===== config.mk =====
export PLATFORM = ihp-sg13g2
export DESIGN_NAME = traffic_light_monitor
export DESIGN_NICKNAME = d
export VERILOG_FILES = /design/src/rtl/traffic_light_monitor.sv
export SDC_FILE = /design/constraint.sdc
export NUM_CORES = 1
export LEC_CHECK = 0
export BUFFER_PORTS_ARGS = -buffer_cell sg13g2_buf_2
export CELL_PAD_IN_SITES_DETAIL_PLACEMENT = 1
export CELL_PAD_IN_SITES_GLOBAL_PLACEMENT = 1
export CORE_MARGIN = 25
export CORE_UTILIZATION = 48
export CTS_BUF_LIST = sg13g2_buf_8
export DETAILED_ROUTE_END_ITERATION = 10
export PLACE_DENSITY_LB_ADDON = 0.25
export SKIP_CTS_REPAIR_TIMING = 1
export SYNTH_ARGS = -nofsm -noshare
export SYNTH_HDL_FRONTEND = slang
export SYNTH_SLANG_ARGS = --single-unit

===== constraint.sdc =====
create_clock -name i_clk -period 2.8 [get_ports i_clk]
set_input_delay 0.14 -clock i_clk [delete_from_list [all_inputs] [get_ports i_clk]]
set_output_delay 0.14 -clock i_clk [all_outputs]
set_load 0.03 [all_outputs]

===== src/rtl/traffic_light_monitor.sv =====
// -----------------------------------------------------------------------------
// traffic_light_monitor
//
// Watches the lamp outputs of a two-way (north-south / east-west) traffic light
// controller. It locks onto the light sequence, tracks the current phase, how
// long that phase has lasted and how many legal phase changes have occurred.
// On the first illegal observation it latches a sticky error with a cause code.
//
// Optional feature (compile-time macro):
//   TRAFFIC_LIGHT_MONITOR_DWELL_CHECK_EN
//     defined   : leaving a green phase before MIN_GREEN cycles, or a yellow
//                 phase before MIN_YELLOW cycles, is a short-dwell error (4).
//     undefined : no dwell checking; error code 4 never occurs.
//
// Ports:
//   i_clk        in   1   clock, rising edge
//   i_reset      in   1   asynchronous active-high reset
//   i_ns_light   in   3   north-south lamps {red,yellow,green}
//   i_ew_light   in   3   east-west lamps {red,yellow,green}
//   i_clr_err    in   1   synchronous clear of the error, forces re-sync
//   o_phase      out  2   0=NS_GREEN 1=NS_YELLOW 2=EW_GREEN 3=EW_YELLOW
//   o_locked     out  1   high while tracking the sequence
//   o_err        out  1   sticky error flag
//   o_err_code   out  3   1=conflict 2=encoding 3=sequence 4=short dwell
//   o_dwell      out  8   cycles spent in the current phase, saturating
//   o_trans_cnt  out  16  legal phase transitions, wrapping
// -----------------------------------------------------------------------------
module traffic_light_monitor #(
    parameter int unsigned MIN_GREEN  = 8,
    parameter int unsigned MIN_YELLOW = 3
) (
    input  logic        i_clk,
    input  logic        i_reset,
    input  logic [2:0]  i_ns_light,
    input  logic [2:0]  i_ew_light,
    input  logic        i_clr_err,
    output logic [1:0]  o_phase,
    output logic        o_locked,
    output logic        o_err,
    output logic [2:0]  o_err_code,
    output logic [7:0]  o_dwell,
    output logic [15:0] o_trans_cnt
);

`ifdef TRAFFIC_LIGHT_MONITOR_DWELL_CHECK_EN
    localparam bit DWELL_CHECK_EN = 1'b1;
`else
    localparam bit DWELL_CHECK_EN = 1'b0;
`endif

    localparam logic [2:0] LAMP_RED     = 3'b100;
    localparam logic [2:0] ERR_NONE     = 3'd0;
    localparam logic [2:0] ERR_CONFLICT = 3'd1;
    localparam logic [2:0] ERR_ENCODING = 3'd2;
    localparam logic [2:0] ERR_SEQUENCE = 3'd3;
    localparam logic [2:0] ERR_DWELL    = 3'd4;
    localparam logic [7:0] MIN_GREEN_W  = 8'(MIN_GREEN);
    localparam logic [7:0] MIN_YELLOW_W = 8'(MIN_YELLOW);

    typedef enum logic [1:0] {
        ST_UNSYNC = 2'd0,
        ST_TRACK  = 2'd1,
        ST_FAULT  = 2'd2
    } state_t;

    state_t      r_state,     w_state_next;
    logic [1:0]  r_phase,     w_phase_next;
    logic        r_locked,    w_locked_next;
    logic        r_err,       w_err_next;
    logic [2:0]  r_err_code,  w_err_code_next;
    logic [7:0]  r_dwell,     w_dwell_next;
    logic [15:0] r_trans_cnt, w_trans_cnt_next;
    // Set while still in the phase we synced into; its start time is unknown,
    // so its dwell cannot be judged.
    logic        r_first,     w_first_next;

    logic        w_legal;
    logic [1:0]  w_word_phase;
    logic        w_conflict;
    logic [1:0]  w_phase_succ;
    logic [7:0]  w_min_dwell;
    logic        w_short;
    logic [2:0]  w_viol_code;

    // Lamp word decode
    always_comb begin
        w_legal      = 1'b1;
        w_word_phase = 2'd0;
        case ({i_ns_light, i_ew_light})
            6'b001_100: w_word_phase = 2'd0;
            6'b010_100: w_word_phase = 2'd1;
            6'b100_001: w_word_phase = 2'd2;
            6'b100_010: w_word_phase = 2'd3;
            default:    w_legal      = 1'b0;
        endcase
    end

    assign w_conflict   = (i_ns_light != LAMP_RED) && (i_ew_light != LAMP_RED);
    assign w_phase_succ = r_phase + 2'd1;
    // Odd phases are yellow, even phases are green.
    assign w_min_dwell  = r_phase[0] ? MIN_YELLOW_W : MIN_GREEN_W;
    assign w_short      = DWELL_CHECK_EN && !r_first && (r_dwell < w_min_dwell);

    // Violation classification in priority order; only meaningful in TRACK.
    always_comb begin
        w_viol_code = ERR_NONE;
        if (w_conflict)
            w_viol_code = ERR_CONFLICT;
        else if (!w_legal)
            w_viol_code = ERR_ENCODING;
        else if ((w_word_phase != r_phase) && (w_word_phase != w_phase_succ))
            w_viol_code = ERR_SEQUENCE;
        else if ((w_word_phase == w_phase_succ) && w_short)
            w_viol_code = ERR_DWELL;
    end

    // Next-state and output logic
    always_comb begin
        w_state_next     = r_state;
        w_phase_next     = r_phase;
        w_err_next       = r_err;
        w_err_code_next  = r_err_code;
        w_dwell_next     = r_dwell;
        w_trans_cnt_next = r_trans_cnt;
        w_first_next     = r_first;

        if (i_clr_err) begin
            // Clearing wins over anything observed this cycle.
            w_state_next    = ST_UNSYNC;
            w_err_next      = 1'b0;
            w_err_code_next = ERR_NONE;
            w_dwell_next    = 8'd0;
        end else begin
            case (r_state)
                ST_UNSYNC: begin
                    if (w_legal) begin
                        w_state_next = ST_TRACK;
                        w_phase_next = w_word_phase;
                        w_dwell_next = 8'd1;
                        w_first_next = 1'b1;
                    end
                end
                ST_TRACK: begin
                    if (w_viol_code != ERR_NONE) begin
                        w_state_next    = ST_FAULT;
                        w_err_next      = 1'b1;
                        w_err_code_next = w_viol_code;
                    end else if (w_word_phase == r_phase) begin
                        if (r_dwell != 8'hFF)
                            w_dwell_next = r_dwell + 8'd1;
                    end else begin
                        w_phase_next     = w_word_phase;
                        w_dwell_next     = 8'd1;
                        w_trans_cnt_next = r_trans_cnt + 16'd1;
                        w_first_next     = 1'b0;
                    end
                end
                ST_FAULT: begin
                    // Everything frozen until clear or reset.
                end
                default: w_state_next = ST_UNSYNC;
            endcase
        end

        w_locked_next = (w_state_next == ST_TRACK);
    end

    always_ff @(posedge i_clk or posedge i_reset) begin
        if (i_reset) begin
            r_state     <= ST_UNSYNC;
            r_phase     <= 2'd0;
            r_locked    <= 1'b0;
            r_err       <= 1'b0;
            r_err_code  <= ERR_NONE;
            r_dwell     <= 8'd0;
            r_trans_cnt <= 16'd0;
            r_first     <= 1'b0;
        end else begin
            r_state     <= w_state_next;
            r_phase     <= w_phase_next;
            r_locked    <= w_locked_next;
            r_err       <= w_err_next;
            r_err_code  <= w_err_code_next;
            r_dwell     <= w_dwell_next;
            r_trans_cnt <= w_trans_cnt_next;
            r_first     <= w_first_next;
        end
    end

    assign o_phase     = r_phase;
    assign o_locked    = r_locked;
    assign o_err       = r_err;
    assign o_err_code  = r_err_code;
    assign o_dwell     = r_dwell;
    assign o_trans_cnt = r_trans_cnt;

endmodule


Yosys cells after proc, flatten, opt, wreduce, memory -nomap -nowiden --
Cells that the tools add are included. Widths: inputs -> output; s select.
Storage, ports and cells: flip-flop bits (word level) 33, input port bits 9, output and inout port bits 31, word-level logic and storage cells 70
Cells by class: add/sub/neg operators 3, equal/unequal tests 19, multiplexer cells 25, bitwise gates (word level) 3, reduce and logical (&&, ||, !) cells 13
Operators by type and width (number):
- $mux 8 | 5
- $mux 2 | 9
- $add 16x1->16 const B | 1
- $pmux 8 s2 | 1
- $eq 6x6->1 const B | 2
- $ne 3x3->1 const B | 4
- $pmux 2 s3 | 2
- $mux 3 | 3
- $add 8x1->8 const B | 1
- $ne 8x8->1 const B | 1
- $reduce_and 4->1 | 2
- $eq 6x4->1 const B | 1
- $eq 6x5->1 const B | 1
- $ne 2x2->1 const B | 3
- $reduce_bool 2->1 | 3
- $reduce_bool 3->1 | 2
- $reduce_and 5->1 | 1
- $eq 2x1->1 const B | 2
- $mux 1 | 4
- $ne 2x2->1 | 2
- $ne 4x4->1 const B | 1
- $pmux 2 s2 | 1
- $reduce_or 4->1 | 1
- $not 1->1 | 3
- 6 further kinds | 7

Longest topological paths before layout --
Gate-level depths: netlist (run 1).
word-level depth 12, gate-level depth with buffers 8, gate-level depth less buffers 7

Worst setup path after synthesis (run 1) --
Ideal clock, no wire load.
kind input-to-reg, start input i_ew_light[0], end register r_trans_cnt[12], in the netlist o_trans_cnt[12], setup time 127 ps, data arrival time 1216 ps, required time 2673 ps, path slack 1457 ps, cell stages on the path 8, path buffers 1, path through xnor2_1 nor4_2 xnor2_1 mux2_1 nand3b_1 buf_4 nor3_1 xor2_1
On the way: word-level cells in the longest chain between the ends 10, elaborated cells on any way between the ends 20, classes of those cells 8 x eq/ne; 5 x mux; 2 x bitwise; 5 x reduce/logical
Ends and longest elaborated chain:
- start, declared | RTL line 35 | input logic [2:0] i_ew_light,
- $eq 6x6->1 / $eq 6x5->1 (equally long branches) | RTL line 89 | case ({i_ns_light, i_ew_light})
- $pmux 2 s3 | RTL line 89
- $ne 2x2->1 | RTL line 111 | else if ((w_word_phase != r_phase) && (w_word_phase != w_phase_succ))
- $logic_and 1x1->1 | RTL line 111
- $mux 2 | RTL line 111
- $mux 2 | RTL line 109 | else if (!w_legal)
- $mux 2 | RTL line 107 | if (w_conflict)
- $reduce_bool 3->1 | RTL line 144 | if (w_viol_code != ERR_NONE) begin
- $not 1->1 (no line)
- $reduce_and 4->1 (no line) (*)
- end signal, assigned | RTL line 185 | r_trans_cnt <= w_trans_cnt_next;
- end, declared | RTL line 72 | logic [15:0] r_trans_cnt, w_trans_cnt_next;
Mark *: on every way between the ends. The rest lies on a longest branch, timed or not. A chain may end at the register's enable or synchronous reset.

Worst setup path in the final report (run 1) --
Same ends and word-level chain as after synthesis.

==> key figures, run 1 <==
Power and ir drop
  – P_int: ~0.85 mW
  – Total chip power: 1.00 mW
  – Pwr Density: 280 mW/mm^2
  – Logic gate share of total power: 4.2%
  – Share of power burned in registers: between 50% and 60%
  – Switching share of power: 15.3%
  – P_leak: 144 nW
  – Clk pwr share: about 36%
  – Net load switching power: approximately 0.15 mW
  – Worst vdd ir: between 3 and 4 mV

Timing
  – Max-fanout violation count: 0
  – Fin crit share: 56.7%
  – Worst Tran Pin Value: around 0.42 ns
  – Final hold viol count: 0
  – Clock Skew: roughly 0.0022 ns
  – Setup TNS: 0 ns
  – F_max: between 600 and 700 MHz
  – RSZ-0062 raised after global routing: false
  – Slew HR: a little over four fifths
  – Final min period: around 1.6 ns
  – Final Worst Setup Slack: 1.21 ns
  – Final Max Tran Viols: 0
  – Endpoints failing setup: 0
  – Minimum hold slack: between 0.1 and 0.15 ns

Routing
  – Routed WL: between 6000 and 7000 um
  – WL Metal3: around 2500 um
  – WL Metal2: ~3700 um
  – Routed len/inst: about 28 um
  – ANT nets after route: 0
  – Vias: around 1400
  – DR DRC count: 0
  – Vias per cell: 6.12
  – 1st-iter DRT viols: 87
  – Routed Metal4 length: about 57 um
  – First-pass DRT Iterations: 4

Layout
  – Non-filler cells, final: between 200 and 250
  – Commonest non-fill, non-tap cells in the layout: buf_2 (38), dfrbpq_1 (31), inv_1 (16), a21oi_1 (13)
  – # diodes: 0
  – Final instance area: ~0.0036 mm^2
  – Finished Core Util: 60.2%
  – Total Nets Final: between 200 and 250
  – Most common cell after layout, fill and taps aside: buf_2
  – Share of layout cells above drive strength 1: around a quarter
  – Area Growth Syn to Fin: 18.9%

Synthesis
  – Synth Flop Type: dfrbpq_1
  – Synth Cell Area: between 0.003 and 0.004 mm^2
  – Mean Syn Cell Area: around 17 um^2
  – Mapped Nets: about 180
  – Synth Warn #: 1
  – Syn Inst Count: about 180
  – Register area share after synthesis: between 50% and 60%
  – Seq cells post-synth: 31
  – Distinct cell type count after synthesis: 33

Worst setup path
  – Worst setup EP type: flop
  – CP Max Fanout: 8
  – Startpoint Class: input port
  – WP depth: 9
  – Largest delay share family, worst path: simple AND/OR/NAND/NOR gates
  – Cell mode on critical path: xnor2_1
  – Worst stage delay on the critical path: around 0.22 ns
  – CP Data Required Time: 2.84 ns
  – CP bufs+invs: 2
  – Arr. time, crit path: approximately 1.6 ns
  – FF-to-FF path depth: 6
  – Crit path kind: in2reg
  – Critical path's slowest cell: mux2_1
  – Worst-path cell chain: buf_2 > xnor2_1 > nor4_2 > xnor2_1 > mux2_1 > nand3b_1 > buf_1 > nor3_1 > xor2_1

Worst hold path
  – Hold path depth: 2
  – Worst Hold Class: in2reg

Global routing
  – Vias in the first global route: approximately 1500
  – First-pass GRT wire length: slightly below 10000 um
  – GRT Residual Overflow: 0
  – Pin count of the biggest net entering global routing: 9
  – All-layer global routing usage: 5.46%
  – Layer with the highest usage: Metal2
  – Metal3 Resource Use GR: between 7 and 8%
  – Initial antenna violation count: 0
  – GRT Metal2 Usage: roughly 15%
  – Metal4 GRT Util: 0%

Clocking
  – Inserted Clock Buffers: 9
  – Max clock buf depth: 2
  – Later-pin clock latency in the skew report: between 0.15 and 0.2 ns
  – Reg clk slew, reported paths: 0.03 ns
  – H-tree Lvls: 3
  – Root Buffer: buf_8
  – Clock sinks: 31
  – CTS tree: built

Floorplan
  – Area of the core: slightly below 0.006 mm^2
  – N_taps: 0
  – Initial Util: roughly half
  – DIE WIDTH: 129 um
  – Num rows: 20
  – DIE HEIGHT: between 100 and 150 um
  – I/O pin cnt: 40
  – Die area: approximately 0.017 mm^2

Placed design
  – Placed Area: around 0.0034 mm^2
  – I/O Buffers: 38
  – DP Cell Count: 217
  – Pre-CTS setup slack: between 1 and 1.5 ns
  – Gpl congestion: about 0.47
  – HPWL Detailed: 4960 um

Flow run
  – Max-cap viol count: 0

Status
  – Outcome: completed
power groups by stage:
stage | clock (mW) | combinational (mW) | sequential, mW
2_1_floorplan | 0 | 0.0239 | 0.607
3_3_place_gp | 0 | 0.0403 | 0.605
3_5_place_dp | 0 | 0.0421 | 0.605
4_1_cts | 0.369 | 0.0423 | 0.600
5_1_grt | 0.390 | 0.0468 | 0.600
6_report | 0.362 | 0.0420 | 0.600
final cells by class:
class / instances / area, um^2
clock inverter: 1 / 5.44
fill: 395 / 2370
sequential: 31 / 1520
tie: 1 / 7.26
clock buffer: 9 / 212
inverter: 15 / 81.6
multi-input combinational: 123 / 1350
timing repair buffer: 47 / 410
path summary, 6_finish.rpt:
kind                            slack, ns               to            start
worst min-delay path                 0.13       o_dwell[1]        i_clr_err
worst min register to register       0.28  o_trans_cnt[15]  o_trans_cnt[15]
min in group asynchronous            0.27   o_trans_cnt[2]          i_reset
worst max-delay path                 1.21  o_trans_cnt[12]    i_ew_light[0]
worst max register to register       1.39  o_trans_cnt[12]       o_phase[1]
max in group asynchronous            2.04       o_dwell[5]          i_reset
synth_stat cells, types with 2 or more instances:
cell,instances,area [um^2]
nor4_2,3,65.3
nor3_1,7,63.5
and3_1,3,38.1
nand4_1,3,32.7
a22oi_1,3,32.5
nor2b_1,9,81.6
xnor2_1,10,145
nand3_1,8,72.6
mux2_1,3,54.4
xor2_1,9,131
and2_1,2,18.1
inv_1,15,81.6
nand2_1,5,36.3
dfrbpq_1,31,1520
a21oi_1,13,118
nand2b_1,11,99.8
nor4_1,4,43.5
nor2_1,11,79.8
buf_4,3,43.5
a221oi_1,3,43.5
buf_1,2,14.5
or2_2,2,21.8
o21ai_1,5,45.4
layer usage:
layer	part of all wire [%]	up-vias
Metal1	-	724
Metal2	59	646
Metal3	40	19
Metal4	0.91	0
Metal5	0	-
worst register-to-register path, stage delays in order, from the launching register on:
cell and delay [ns]:
dfrbpq_1 0.21, xnor2_1 0.17, mux2_1 0.22, nand3b_1 0.16
buf_1 0.20, nor3_1 0.20, xor2_1 0.14
cells by family after synthesis:
family / count (synthesis) / synth area share [%]
XOR/XNOR: 19 / 9.16
flip-flops: 31 / 50.4
AO/OA/AOI/OAI: 25 / 8.43
other: 1 / 0.241
AND/OR/NAND/NOR: 75 / 24.6
buffers and inverters: 20 / 4.64
multiplexers: 4 / 2.47
state kept, by name, summed over array words and instances, names as in the netlist:
name         count
o_dwell          8
o_err            1
o_err_code       2
o_phase          2
o_trans_cnt     16
r_state          2
(Power assumes the default switching activity.)
==> inputs of run 2 (changes only) <==
--- a/config.mk
+++ b/config.mk
@@ -9,7 +9,7 @@
 export CELL_PAD_IN_SITES_DETAIL_PLACEMENT = 1
 export CELL_PAD_IN_SITES_GLOBAL_PLACEMENT = 1
 export CORE_MARGIN = 25
-export CORE_UTILIZATION = 48
+export CORE_UTILIZATION = 40
 export CTS_BUF_LIST = sg13g2_buf_8
 export DETAILED_ROUTE_END_ITERATION = 10
 export PLACE_DENSITY_LB_ADDON = 0.25
==> constraint.sdc (replaced) <==
create_clock -name i_clk -period 1.3 [get_ports i_clk]
set_input_delay 0.065 -clock i_clk [delete_from_list [all_inputs] [get_ports i_clk]]
set_output_delay 0.065 -clock i_clk [all_outputs]
set_load 0.03 [all_outputs]
==> run 2 against run 1 <==
  * Sequential power increased by 120%
  * Worst hold slack got worse by 0.067 ns
  * Total power increased by 120%
  * Clock-buffer cell count unchanged
  * Critical endpoint is now o_trans_cnt[10]
  * Clock power increased by 120%
  * Sequential cell count unchanged
  * Register-to-register slack got worse by 1.3 ns
  * Largest power group unchanged
  * First-iteration DRC count increased by 16%
  * Sequential share of layout area decreased by 4.8 points
  * Via count increased by 8.5%
==> key figures, run 2 (synthesis gave the netlist of run 1 again) <==
Power and ir drop
  – Clk pwr share: 35.4% (-0.7 points)
  – Worst vdd ir: 5.36 mV (+59%)
  – Switching share of power: 15.4% (+0.14 points)
  – P_leak: 193 nW (+34%)
  – Net load switching power: 0.340 mW (+120%)
  – Logic gate share of total power: 5.8% (+1.6 points)
  – Pwr Density: 545 mW/mm^2 (+94%)
  – Share of power burned in registers: 58.8% (-1.0 points)
  – P_int: 1.86 mW (+120%)

Global routing
  – First-pass GRT wire length: 9960 um (+1.0%)
  – GRT Residual Overflow: 0 (unchanged)
  – Pin count of the biggest net entering global routing: 9 (unchanged)
  – Initial antenna violation count: 0 (unchanged)
  – Vias in the first global route: 1534 (+3.1%)
  – All-layer global routing usage: 4.95% (-0.51 points)

Layout
  – Share of layout cells above drive strength 1: 30.0% (+4.9 points)
  – Area Growth Syn to Fin: 34.1%
  – Finished Core Util: 56.5% (-3.7 points)
  – Non-filler cells, final: 260 (+15%)
  – Commonest non-fill, non-tap cells in the layout: buf_2 (40), buf_1 (33), dfrbpq_1 (31), inv_1 (16)
  – Most common cell after layout, fill and taps aside: buf_2
  – Largest register FFs: 16 (unchanged)
  – # diodes: 0 (unchanged)
  – Total Nets Final: 270 (+14%)
  – Final instance area: 0.00404 mm^2 (+13%)

Clocking
  – Clock sinks: 31 (unchanged)
  – Inserted Clock Buffers: 9 (unchanged)
  – Later-pin clock latency in the skew report: 0.17 ns (about the same)
  – Reg clk slew, reported paths: 0.02 ns (about the same)
  – CTS tree: built
  – H-tree Lvls: 3 (unchanged)
  – Root Buffer: buf_8
  – Max clock buf depth: 2 (unchanged)

Worst setup path
  – Worst setup EP type: flop
  – Critical path's slowest cell: nor4_2
  – Largest delay share family, worst path: simple AND/OR/NAND/NOR gates
  – Worst-path cell chain: buf_16 > buf_16 > nor2b_2 > a22oi_1 > buf_1 > or3_1 > mux2_1 > nand3b_1 > buf_2 > nor4_2 > xor2_1
  – CP Max Fanout: 4 (-4)
  – Startpoint Class: input port
  – Worst stage delay on the critical path: 0.16 ns (-0.06 ns)
  – Crit path kind: in2reg
  – CP bufs+invs: 4 (+2)
  – Cell mode on critical path: buf_16
  – CP Data Required Time: 1.34 ns (-1.50 ns)
  – Worst R2R Setup Slack: 0.04 ns (-1.35 ns)
  – Arr. time, crit path: 1.34 ns (-0.29 ns)

Timing
  – Final hold viol count: 0 (unchanged)
  – Final min period: around 1.3 ns
  – Minimum hold slack: 0.0662 ns (-0.0672 ns)
  – Setup TNS: 0 ns (unchanged)
  – Slew HR: 90.4% (+7.1 points)
  – Endpoints failing setup: 0 (unchanged)
  – F_max: 769 MHz
  – Max-fanout violation count: 0 (unchanged)
  – RSZ-0062 raised after global routing: true
  – Worst Tran Pin Value: 0.241 ns (-0.177 ns)
  – Fin crit share: approximately 100%
  – Final Max Tran Viols: 0 (unchanged)
  – Clock Skew: 0.00292 ns (+0.000683 ns)

Floorplan
  – Area of the core: 0.00715 mm^2 (+20%)
  – I/O pin cnt: 40 (unchanged)
  – DIE HEIGHT: 137 um (+5.9%)
  – DIE WIDTH: 137 um (+5.9%)
  – Die area: 0.0187 mm^2 (+12%)
  – Initial Util: 42.2% (-8.5 points)
  – N_taps: 0 (unchanged)
  – Num rows: 22 (+10%)

Status
  – Outcome: completed

Placed design
  – I/O Buffers: 38 (unchanged)
  – DP Cell Count: 234 (+7.8%)
  – HPWL Detailed: 5170 um (+4.2%)
  – Placed Area: 0.00351 mm^2 (+4.4%)
  – Gpl congestion: 0.506 (+6.6%)

Routing
  – 1st-iter DRT viols: 101 (+16%)
  – WL Metal3: 2700 um (+8.3%)
  – Routed len/inst: 26.3 um (-4.9%)
  – Vias: 1507 (+8.5%)
  – First-pass DRT Iterations: 4 (unchanged)
  – WL Metal2: 4050 um (+8.8%)
  – Vias per cell: 5.80 (-5.3%)
  – Routed Metal4 length: 84 um (+47%)
  – DR DRC count: 0 (unchanged)
  – Routed WL: 6840 um (+9.0%)
  – ANT nets after route: 0 (unchanged)

Flow run
  – Max-cap viol count: 0 (unchanged)

Worst hold path
  – Worst Hold Class: in2reg
[run 2: through the flow]
step / setup WS [ns] / total power [mW]
4_1_cts: 0.00847 / 2.19
5_1_grt: -0.0666 / 2.27
2_1_floorplan: 0.0320 / 1.36
3_5_place_dp: -0.169 / 1.40
3_3_place_gp: -0.0677 / 1.40
6_report: 0.000198 / 2.20
[run 2: path summary, 6_finish.rpt]
path,startpoint,endpoint,cells past startpoint
worst max-delay path,i_ew_light[1],o_trans_cnt[10],11
worst min-delay path,i_clr_err,o_dwell[0],2
worst max register to register,o_trans_cnt[0],o_trans_cnt[10],6
worst min register to register,o_trans_cnt[15],o_trans_cnt[15],1
max in group asynchronous,i_reset,o_trans_cnt[15],3
min in group asynchronous,i_reset,o_trans_cnt[7],2
[run 2: final cells by class]
class | count | area [um^2]
fillers | 482 | 3110
flip-flops and latches | 31 | 1520
inverters | 15 | 81.6
clock buffers | 9 | 212
tie cells | 1 | 7.26
clock inverters | 1 | 5.44
multi-input cells | 123 | 1420
repair buffers | 80 | 793
[run 2: power by group through the flow]
stage | Clock [mW] | Sequential (mW) | Combinational, mW
6_report | 0.779 | 1.29 | 0.128
5_1_grt | 0.837 | 1.29 | 0.138
4_1_cts | 0.793 | 1.29 | 0.101
3_5_place_dp | 0 | 1.30 | 0.101
3_3_place_gp | 0 | 1.30 | 0.0956
2_1_floorplan | 0 | 1.31 | 0.0514
[run 2: routing by layer]
layer	track usage, %	share of wire [%]	vias up
Metal1	-	-	799
Metal2	13.5	59	688
Metal3	7.02	40	20
Metal4	0	1.2	0
Metal5	0	0	-
==> inputs of run 3 (changes only) <==
--- a/config.mk
+++ b/config.mk
@@ -5,13 +5,13 @@
 export SDC_FILE = /design/constraint.sdc
 export NUM_CORES = 1
 export LEC_CHECK = 0
-export BUFFER_PORTS_ARGS = -buffer_cell sg13g2_buf_2
 export CELL_PAD_IN_SITES_DETAIL_PLACEMENT = 1
 export CELL_PAD_IN_SITES_GLOBAL_PLACEMENT = 1
 export CORE_MARGIN = 25
-export CORE_UTILIZATION = 40
+export CORE_UTILIZATION = 45
 export CTS_BUF_LIST = sg13g2_buf_8
 export DETAILED_ROUTE_END_ITERATION = 10
+export DONT_BUFFER_PORTS = 1
 export PLACE_DENSITY_LB_ADDON = 0.25
 export SKIP_CTS_REPAIR_TIMING = 1
 export SYNTH_ARGS = -nofsm -noshare
==> run 3 against run 2 <==
  * The run now ends with hold timing unresolved
  * Sequential cell count did not move
  * Cell area fell by 13%
  * Global-route usage rose by 0.20 points
  * Via count fell by 10%
  * Critical path depth fell by 3
  * Critical path type unchanged
  * Critical endpoint is now o_trans_cnt[15]
==> key figures, run 3 (synthesis gave the netlist of run 1 again) <==
Status
  – Outcome: finished with violations
  – Failing checks: hold timing

Routing
  – First-pass DRT Iterations: 4 (unchanged)
  – Vias: 1357 (-10%)
  – Routed Metal4 length: 75 um (-11%)
  – Vias per cell: 6.11 (+5.5%)
  – Routed len/inst: 28.6 um (+8.9%)
  – DR DRC count: 0 (unchanged)
  – WL Metal2: 3650 um (-9.8%)
  – 1st-iter DRT viols: 55 (-46%)
  – ANT nets after route: 0 (unchanged)
  – Routed WL: 6350 um (-7.1%)
  – WL Metal3: 2630 um (-2.7%)

Clocking
  – Clock sinks: 31 (unchanged)
  – Inserted Clock Buffers: 9 (unchanged)
  – H-tree Lvls: 3 (unchanged)
  – CTS tree: built
  – Reg clk slew, reported paths: 0.03 ns (about the same)
  – Max clock buf depth: 2 (unchanged)
  – Later-pin clock latency in the skew report: 0.17 ns (about the same)
  – Root Buffer: buf_8

Layout
  – Fillers: 426 (-12%)
  – Final instance area: 0.00352 mm^2 (-13%)
  – Commonest non-fill, non-tap cells in the layout: buf_1 (37), dfrbpq_1 (31), inv_1 (16), a21oi_1 (13), nand2b_1 (11)
  – Share of layout cells above drive strength 1: 12.2% (-18 points)
  – # diodes: 0 (unchanged)
  – Most common cell after layout, fill and taps aside: buf_1
  – Area Growth Syn to Fin: 16.9%
  – Total Nets Final: 232 (-14%)
  – Finished Core Util: 54.7% (-1.9 points)
  – Largest register FFs: 16 (unchanged)
  – Non-filler cells, final: 222 (-15%)

Timing
  – Clock Skew: 0.00145 ns (-0.00147 ns)
  – Fin crit share: 95.4% (-4.6 points)
  – F_max: 806 MHz (+4.8%)
  – Final Max Tran Viols: 0 (unchanged)
  – Final min period: 1.24 ns (-0.0594 ns)
  – Final hold viol count: 9 (+9)
  – Max-fanout violation count: 0 (unchanged)
  – RSZ-0062 raised after global routing: true
  – Final Worst Setup Slack: 0.0596 ns (+0.0594 ns)
  – Endpoints failing setup: 0 (unchanged)
  – Worst Tran Pin Value: 0.256 ns (+0.0159 ns)
  – Slew HR: 89.8% (-0.63 points)
  – Minimum hold slack: -0.0497 ns (-0.116 ns)

Power and ir drop
  – Pwr Density: 610 mW/mm^2 (+12%)
  – P_leak: 179 nW (-7.0%)
  – Worst vdd ir: 3.00 mV (-44%)

Global routing
  – Pin count of the biggest net entering global routing: 17 (+8)
  – Layer with the highest usage: Metal2
  – Initial antenna violation count: 0 (unchanged)
  – All-layer global routing usage: 5.15% (+0.20 points)
  – Metal4 GRT Util: 0% (unchanged)
  – Vias in the first global route: 1478 (-3.7%)
  – GRT Metal2 Usage: 13.3% (-0.21 points)
  – Metal3 Resource Use GR: 7.89% (+0.87 points)
  – GRT Residual Overflow: 0 (unchanged)
  – First-pass GRT wire length: 9990 um (+0.29%)

Worst setup path
  – Startpoint Class: input port
  – CP Data Required Time: 1.34 ns (about the same)
  – Arr. time, crit path: 1.28 ns (-0.06 ns)
  – CP Max Fanout: 8 (+4)
  – Worst setup EP type: flop
  – Crit path kind: in2reg

Floorplan
  – Die area: 0.0174 mm^2 (-7.1%)
  – DIE WIDTH: 132 um (-3.6%)
  – I/O pin cnt: 40 (unchanged)
  – DIE HEIGHT: 132 um (-3.6%)
  – N_taps: 0 (unchanged)
  – Area of the core: 0.00644 mm^2 (-9.9%)
  – Num rows: 21 (-4.5%)
  – Initial Util: 46.8% (+4.6 points)

Placed design
  – Pre-CTS setup slack: -0.0716 ns (+0.0970 ns)
  – Gpl congestion: 0.501 (-0.87%)
  – HPWL Detailed: 5020 um (-2.9%)
  – Placed Area: 0.00323 mm^2 (-8.1%)
  – DP Cell Count: 206 (-12%)
  – I/O Buffers: 0 (-100%)

Worst hold path
  – Worst Hold Class: in2reg

Flow run
  – Max-cap viol count: 0 (unchanged)
==> run 3: changes by cell type in the layout (fill, tap and decap cells not counted), sizes merged <==
cell,previous run,this run
buf,89,51
==> run 3: per-layer routing <==
metal / part of all wire, % / up-vias
Metal4: 1.2 / 0
Metal2: 57 / 625
Metal5: 0 / -
Metal1: - / 717
Metal3: 41 / 15
==> run 3: final timing paths <==
| kind | from | endpoint | slack [ns] | cells after the start |
|---|---|---|---|---|
| max | i_ew_light[1] | o_trans_cnt[15] | 0.06 | 8 |
| min | i_clr_err | o_dwell[1] | -0.05 | 1 |
| max reg2reg | o_phase[1] | o_trans_cnt[15] | 0.13 | 6 |
| min reg2reg | o_trans_cnt[9] | o_trans_cnt[9] | 0.37 | 2 |
| max in group asynchronous | i_reset | o_dwell[6] | 0.78 | 3 |
| min in group asynchronous | i_reset | o_trans_cnt[6] | 0.11 | 1 |
==> run 3: layout make-up <==
type	instances	area (um^2)	area share [%]
sequential	31	1520	43.1
multi-input combinational	123	1360	38.7
timing repair buffer	42	334	9.48
clock buffer	9	212	6.03
inverter	15	81.6	2.32
tie	1	7.26	0.206
clock inverter	1	5.44	0.155
==> run 3: report_power, final <==
part / total, mW / switching (mW) / internal [mW]
registers: 1.29 / 0.00576 / 1.29
logic: 0.0765 / 0.0455 / 0.0309
clock network: 0.775 / 0.267 / 0.508
==> run 3: critical path, stage by stage <==
cell and delay, ns:
xnor2_1 0.10, nor4_2 0.21, xnor2_1 0.19, mux2_1 0.21
nand3b_1 0.13, buf_4 0.13, nor3_1 0.13, xor2_1 0.12
==> run 3: stage by stage <==
stage | TNS [ns] | hold WS [ns] | power, mW
global route | -0.906 | -0.0528 | 2.21
CTS | 0 | -0.0451 | 2.15
detailed placement | -0.432 | 0.129 | 1.38
floorplan | 0 | 0.196 | 1.36
finish | 0 | -0.0497 | 2.15
global placement | -0.00272 | 0.128 | 1.37
